**src/rtl/alu_nibble_sequencer.sv**
```systemverilog
// alu_nibble_sequencer
//
// Runs one WIDTH-bit operation through a single 4-bit 74181-compatible slice,
// one nibble per clock, least significant nibble first. The slice carry-out is
// registered and fed back as the next nibble's carry-in, so a WIDTH-bit add
// ripples across NIBBLES clock cycles. WIDTH must be a multiple of 4, >= 4.
//
// Ports
//   clk, rst_n                 clock (rising edge), async active-low reset
//   req_valid / req_ready      request handshake
//   req_s, req_m, req_cn       74181 select, mode (1 = logic), carry-in (1 = none)
//   req_a, req_b               WIDTH-bit operands
//   alu_s, alu_m, alu_cn,
//   alu_a, alu_b               drive the slice (parked when not running)
//   alu_f, alu_cn_4, alu_a_eq_b slice results, combinational in the same cycle
//   rsp_valid / rsp_ready      response handshake
//   rsp_f, rsp_cout, rsp_eq    result, final carry-out (0 = carry), AND of A=B
module alu_nibble_sequencer #(
    parameter int WIDTH = 16
) (
    input  logic             clk,
    input  logic             rst_n,
    input  logic             req_valid,
    output logic             req_ready,
    input  logic [3:0]       req_s,
    input  logic             req_m,
    input  logic             req_cn,
    input  logic [WIDTH-1:0] req_a,
    input  logic [WIDTH-1:0] req_b,
    output logic [3:0]       alu_s,
    output logic             alu_m,
    output logic             alu_cn,
    output logic [3:0]       alu_a,
    output logic [3:0]       alu_b,
    input  logic [3:0]       alu_f,
    input  logic             alu_cn_4,
    input  logic             alu_a_eq_b,
    output logic             rsp_valid,
    input  logic             rsp_ready,
    output logic [WIDTH-1:0] rsp_f,
    output logic             rsp_cout,
    output logic             rsp_eq
);

    localparam int NIBBLES = WIDTH / 4;
    localparam int IDX_W   = (NIBBLES > 1) ? $clog2(NIBBLES) : 1;
    localparam logic [IDX_W-1:0] LAST_IDX = IDX_W'(NIBBLES - 1);

    typedef enum logic [1:0] {
        IDLE = 2'd0,
        RUN  = 2'd1,
        DONE = 2'd2
    } state_t;

    state_t           state;
    state_t           state_nxt;
    logic [3:0]       s_reg;
    logic             m_reg;
    logic [WIDTH-1:0] a_reg;
    logic [WIDTH-1:0] b_reg;
    logic [WIDTH-1:0] f_reg;
    logic             carry_reg;
    logic             eq_acc;
    logic [IDX_W-1:0] idx;
    logic             accept;
    logic             last_nibble;

    assign accept      = (state == IDLE) && req_valid;
    assign last_nibble = (idx == LAST_IDX);

    // State register
    always_ff @(posedge clk or negedge rst_n) begin
        if (!rst_n) begin
            state <= IDLE;
        end else begin
            state <= state_nxt;
        end
    end

    // Next-state decode
    always_comb begin
        state_nxt = state;
        case (state)
            IDLE:    if (req_valid)   state_nxt = RUN;
            RUN:     if (last_nibble) state_nxt = DONE;
            DONE:    if (rsp_ready)   state_nxt = IDLE;
            default: state_nxt = IDLE;
        endcase
    end

    // Outputs decoded from registered state; slice pins parked outside RUN
    always_comb begin
        req_ready = (state == IDLE);
        rsp_valid = (state == DONE);
        alu_s     = 4'b0000;
        alu_m     = 1'b1;
        alu_cn    = 1'b1;
        alu_a     = 4'h0;
        alu_b     = 4'h0;
        if (state == RUN) begin
            alu_s  = s_reg;
            alu_m  = m_reg;
            alu_cn = carry_reg;
            alu_a  = a_reg[4*int'(idx) +: 4];
            alu_b  = b_reg[4*int'(idx) +: 4];
        end
    end

    // Request capture and per-nibble accumulation
    always_ff @(posedge clk or negedge rst_n) begin
        if (!rst_n) begin
            s_reg     <= 4'b0000;
            m_reg     <= 1'b1;
            a_reg     <= '0;
            b_reg     <= '0;
            f_reg     <= '0;
            carry_reg <= 1'b1;
            eq_acc    <= 1'b0;
            idx       <= '0;
        end else if (accept) begin
            s_reg     <= req_s;
            m_reg     <= req_m;
            a_reg     <= req_a;
            b_reg     <= req_b;
            carry_reg <= req_cn;
            eq_acc    <= 1'b1;
            idx       <= '0;
        end else if (state == RUN) begin
            f_reg[4*int'(idx) +: 4] <= alu_f;
            carry_reg <= alu_cn_4;
            eq_acc    <= eq_acc & alu_a_eq_b;
            // Hold idx on the last nibble so it never wraps inside RUN
            if (!last_nibble) begin
                idx <= idx + 1'b1;
            end
        end
    end

    assign rsp_f    = f_reg;
    assign rsp_cout = carry_reg;
    assign rsp_eq   = eq_acc;

endmodule

```
**config.mk**
```make
export PLATFORM = ihp-sg13g2
export DESIGN_NAME = alu_nibble_sequencer
export DESIGN_NICKNAME = d
export VERILOG_FILES = /design/src/rtl/alu_nibble_sequencer.sv
export SDC_FILE = /design/constraint.sdc
export NUM_CORES = 1
export LEC_CHECK = 0
export BUFFER_PORTS_ARGS = -buffer_cell sg13g2_buf_4
export CORE_ASPECT_RATIO = 0.75
export CORE_MARGIN = 20
export CORE_UTILIZATION = 40
export DETAILED_ROUTE_END_ITERATION = 6
export PLACE_DENSITY = 0.76
export SKIP_CTS_REPAIR_TIMING = 1
export SYNTH_ARGS = -nofsm -noshare
export SYNTH_HDL_FRONTEND = slang
export SYNTH_SLANG_ARGS = --single-unit
```
**constraint.sdc**
```tcl
create_clock -name clk -period 1.2 [get_ports clk]
set_input_delay 0.24 -clock clk [delete_from_list [all_inputs] [get_ports clk]]
set_output_delay 0.24 -clock clk [all_outputs]
set_load 0.02 [all_outputs]
```
# Yosys cells after proc, flatten, opt, wreduce, memory -nomap -nowiden
# Cells that the tools add are included.
[word_totals]
input_bits = 48
word_cells = 47
ff_bits = 59
[classes]
n_bitwise = 2
n_mux = 17
add_sub_neg = 2
n_eq_ne = 7
shift = 4
reduce_logical = 6
[op_table]
columns = ["operator", "count"]
rows = [
  ["4-bit negator with 33-bit output", 1],
  ["4-bit by 33-bit variable shift with 16-bit output (first input constant)", 1],
  ["4-bit by 33-bit indexed part select with 16-bit output", 1],
  ["16-bit by 5-bit indexed part select with 4-bit output", 2],
  ["16-bit bitwise mux", 1],
  ["2-bit two-way mux", 6],
  ["4-bit two-way mux", 3],
  ["1-bit two-way mux", 6],
  ["2-bit inequality test (second input constant)", 3],
  ["2-bit case mux with 3 select lines", 1],
  ["2-bit == test (second input constant)", 2],
  ["2-bit AND reduction", 2],
  ["3-bit AND reduction", 1],
  ["2-bit by 1-bit adder with 2-bit output (second input constant)", 1],
  ["2-bit by 1-bit == test with 1-bit output (second input constant)", 1],
  ["2-bit logical NOT", 1],
  ["2-bit by 1-bit inequality test with 1-bit output (second input constant)", 1],
  ["2-bit nonzero test", 1],
  ["1-bit AND", 1],
  ["1-bit logical AND", 1],
  ["1-bit NOT", 1],
]

# Logic depth before layout (Yosys ltp)
[logic_depth]
ltp_word = 4
mapped_depth = 5
depth_no_buf = 3

# Worst setup path after synthesis
# OpenSTA, ideal clock, no wires.
[synth_timing]
path_type = "register -> output"
from = "reg idx[0]"
to = "out alu_a[0]"
t_required_ns = 0.960
t_arrival_ns = 0.773
path_stages_with_launch = 4
setup_slack_ns = 0.187
path_cell_list = "dfrbpq_1 > buf_2 > mux4_1 > and2_1"
[synth_between]
elab_chain_len = 2
[synth_rtl]
columns = ["element", "line", "text"]
rows = [
  ["start: declaration", "64", "logic [IDX_W-1:0] idx;"],
  ["start signal: assignment", "134", "idx <= idx + 1'b1;"],
  ["16-bit by 5-bit indexed part select with 4-bit output", "104", "alu_a = a_reg[4*int'(idx) +: 4];"],
  ["4-bit two-way mux", "100", "if (state == RUN) begin"],
  ["end: declaration", "33", "output logic [3:0] alu_a,"],
]
# No other way between the ends.

# Worst setup path in the final report
[layout_timing]
from = "reg idx[0]"
to = "out alu_b[3]"
[layout_between]
elab_chain_len = 2
[layout_rtl]
columns = ["element", "line", "text"]
rows = [
  ["16-bit by 5-bit indexed part select with 4-bit output", "105", "alu_b = b_reg[4*int'(idx) +: 4];"],
  ["4-bit two-way mux", "100", ""],
  ["end: declaration", "34", "output logic [3:0] alu_b,"],
]
# No other way between the ends.

==> impl_metrics.py <==
metrics = {
    "floorplanning": {
        "nWellTaps": 0,
        "ios": 82,
        "die-area_um2": 22100,
        "rows": 24,
        "die_w_um": 165,
        "start_util": 0.414,
        "core_um2": 11300,
        "fp.dieH_um": 134,
    },
    "global_route": {
        "grt_usage": 0.0595,
        "gr-total-overflow": 0,
        "use_metal2": 0.135,
        "use_metal3": 0.106,
        "grt_busiest_layer": "Metal2",
        "grt_pass1_vias": 1971,
        "grt_util_metal4": 0,
        "grt_antenna_before_repair": 0,
        "grt_pass1_wl_mm": 13.9,
        "grt_max_degree": 17,
    },
    "clock_tree": {
        "htreeDepth": 4,
        "cts_tree": "done",
        "cts_sinks": 59,
        "clk_latency_ns": 0.34,
        "max-clock-path-buffers": 2,
        "cts_buffers": 17,
        "cts_root_buf": "buf_4",
        "cts.clk_slew.worst_paths_ns": 0.03,
    },
    "critical_path": {
        "rr_worst_depth": 6,
        "crit_type": "flip-flop to primary output",
        "start_kind": "flip-flop",
        "rrSetupSlack_ns": 0.10,
        "crit_family": "flip-flops",
        "crit_arrival_ns": 1.06,
        "crit_top_cell": "buf_4",
        "cp.required_ns": 0.96,
        "critPathMaxStageDelay_ns": 0.22,
        "cpMaxStageDelayCell": "dfrbpq_2",
        "r2r_end": "b_reg[9]",
        "worstPathMaxFanout": 4,
        "path_cells": "buf_4, mux4_1, and2_1, buf_4",
        "worst_setup_path_end_kind": "primary output",
        "r2r-start": "state[0]",
        "critPathBufInv": 2,
    },
    "detailed_routing": {
        "ant_nets": 0,
        "drt-total-wl_mm": 9.39,
        "dr_total_vias": 1657,
        "drt-metal2-wl_mm": 4.89,
        "routed_via_density": 5.69,
        "wl_per_cell_um": 32.3,
        "drc": 0,
        "drtIter0Drc": 56,
        "dr_wl_metal4_um": 16,
        "metal3_length_mm": 4.49,
        "dr.pass1.iters": 4,
    },
    "timing": {
        "period_needed_ns": 1.30,
        "setup_tns_ns": -0.966,
        "worstMarginPinSlew_ns": 0.296,
        "skew_ns": 0.0112,
        "setup_violations": 14,
        "max_freq_mhz": 771,
        "hold_viol_final": 0,
        "drv_slew": 0,
        "setup_slack_ns": -0.0964,
        "period_share": 1.08,
        "relSlewSlack": 0.882,
        "rsz0062_at_grt": "yes",
        "drv_fanout": 1,
    },
    "yosys": {
        "syn_area_um2": 4690,
        "yosys_register_bits": 59,
        "synth_top_area_frac": 0.617,
        "synth_cells": 168,
        "synthTopCellsByArea": "dfrbpq_1 (62%), mux2_1 (21%), mux4_1 (6.5%)",
        "yosysSeqAreaShare": 0.617,
        "avgSynthCellArea_um2": 27.9,
        "ys_types": 23,
        "synth_top_cell_by_area": "dfrbpq_1",
        "synth_nets": 216,
        "yosysWarnings": 1,
    },
    "placed_design": {
        "hpwlAfterDp_mm": 7.29,
        "place_congestion": 0.552,
        "dp.cells": 264,
        "port_buffers": 81,
    },
    "worst_hold_path": {
        "min_from": "req_m",
        "min_path_type": "primary input to flip-flop",
        "min_to": "m_reg",
        "whs_path_depth": 2,
    },
    "power_and_ir_drop": {
        "power_w": 0.00960,
        "irDropWorstVdd_mv": 14.5,
        "pwr-share-seq": 0.460,
        "clockPowerShare": 0.164,
        "power_density_nw_per_um2": 1470,
        "switchingPower_w": 0.00228,
        "internal_power_w": 0.00732,
        "leakage_nw": 362,
        "p_comb_frac": 0.377,
        "p_sw_frac": 0.238,
    },
    "job": {
        "drv_cap": 0,
    },
    "final_layout": {
        "nets": 336,
        "drive_above_1_share": 0.430,
        "num_antenna_cells": 0,
        "area_growth_pct": 39.8,
        "final_cells": 291,
    },
    "outcome": {
        "violations": "max-fanout violations, negative setup slack",
        "outcome": "complete, but fails checks",
    },
}
-- through the flow --
stage	cell area, µm²	utilization	hold slack, ns	worst slack (ns)
after floorplan	4690	-	0.261	0.187
after detailed placement	5920	0.523	0.280	0.0970
after global placement	5920	0.523	0.278	0.137
after CTS	6340	0.560	0.0427	-0.225
after global routing	6550	0.579	0.0142	-0.137
final	6550	0.579	0.0473	-0.0964
-- metal layers --
metal,vias to the layer above,part of all wire
Metal5,-,0
Metal4,0,0.0017
Metal3,6,0.48
Metal2,753,0.52
Metal1,898,-
-- final cells by class --
class | count | area (µm²)
flip-flops and latches | 59 | 2900
clock inverters | 5 | 27.2
clock buffers | 17 | 392
multi-input cells | 97 | 1630
inverters | 2 | 10.9
fillers | 562 | 4770
repair buffers | 111 | 1590
-- Yosys cell counts --
cell      number
nor2b_2        1
nor2b_1        1
nand3b_1       1
or2_1          1
nor2_1         1
mux4_1         8
nor3_2         2
buf_8          5
and3_1         1
and2_1        13
dfrbpq_1      59
buf_2          2
a21oi_1        4
buf_4          1
a221oi_1       1
nand2_1        2
buf_1          2
nor2_2         1
nand3_1        1
nand2b_1       4
inv_1          2
o21ai_1        2
mux2_1        53
-- power by group through the flow --
stage | Sequential, W | Combinational (W) | Clock, W
2_1_floorplan | 0.00446 | 0.00198 | 0
3_3_place_gp | 0.00441 | 0.00321 | 0
3_5_place_dp | 0.00442 | 0.00325 | 0
4_1_cts | 0.00441 | 0.00326 | 0.00161
5_1_grt | 0.00448 | 0.00385 | 0.00168
6_report | 0.00441 | 0.00361 | 0.00157
-- placed cells by master (no fill, tap or decap), types with 3 or more instances in the layout --
| master | n |
|---|---|
| buf_8 | 28 |
| mux4_1 | 8 |
| dfrbpq_1 | 56 |
| buf_2 | 10 |
| buf_4 | 75 |
| inv_1 | 7 |
| and2_2 | 3 |
| nand2b_1 | 4 |
| mux2_1 | 53 |
| dfrbpq_2 | 3 |
| buf_1 | 14 |
| a21oi_1 | 4 |
| and2_1 | 10 |
-- cells by family after synthesis --
kind of cell           count (synthesis)  share of synthesized area
AND/OR/NAND/NOR                       29                     0.0608
AO/OA/AOI/OAI                          7                     0.0147
buffers and inverters                 12                     0.0376
flip-flops                            59                      0.617
multiplexers                          61                      0.270
-- worst max-delay path by stage --
stage	from	to	slack, ns	depth (start not counted)
after global placement	state[0]	a_reg[7]	0.14	5
after detailed placement	state[1]	a_reg[15]	0.1	5
after global routing	state[0]	alu_a[3]	-0.14	4
final	idx[0]	alu_b[3]	-0.1	4
after CTS	state[0]	alu_a[2]	-0.22	4
after floorplan	idx[0]	alu_a[0]	0.19	3
Power figures use the tool's default switching activity.
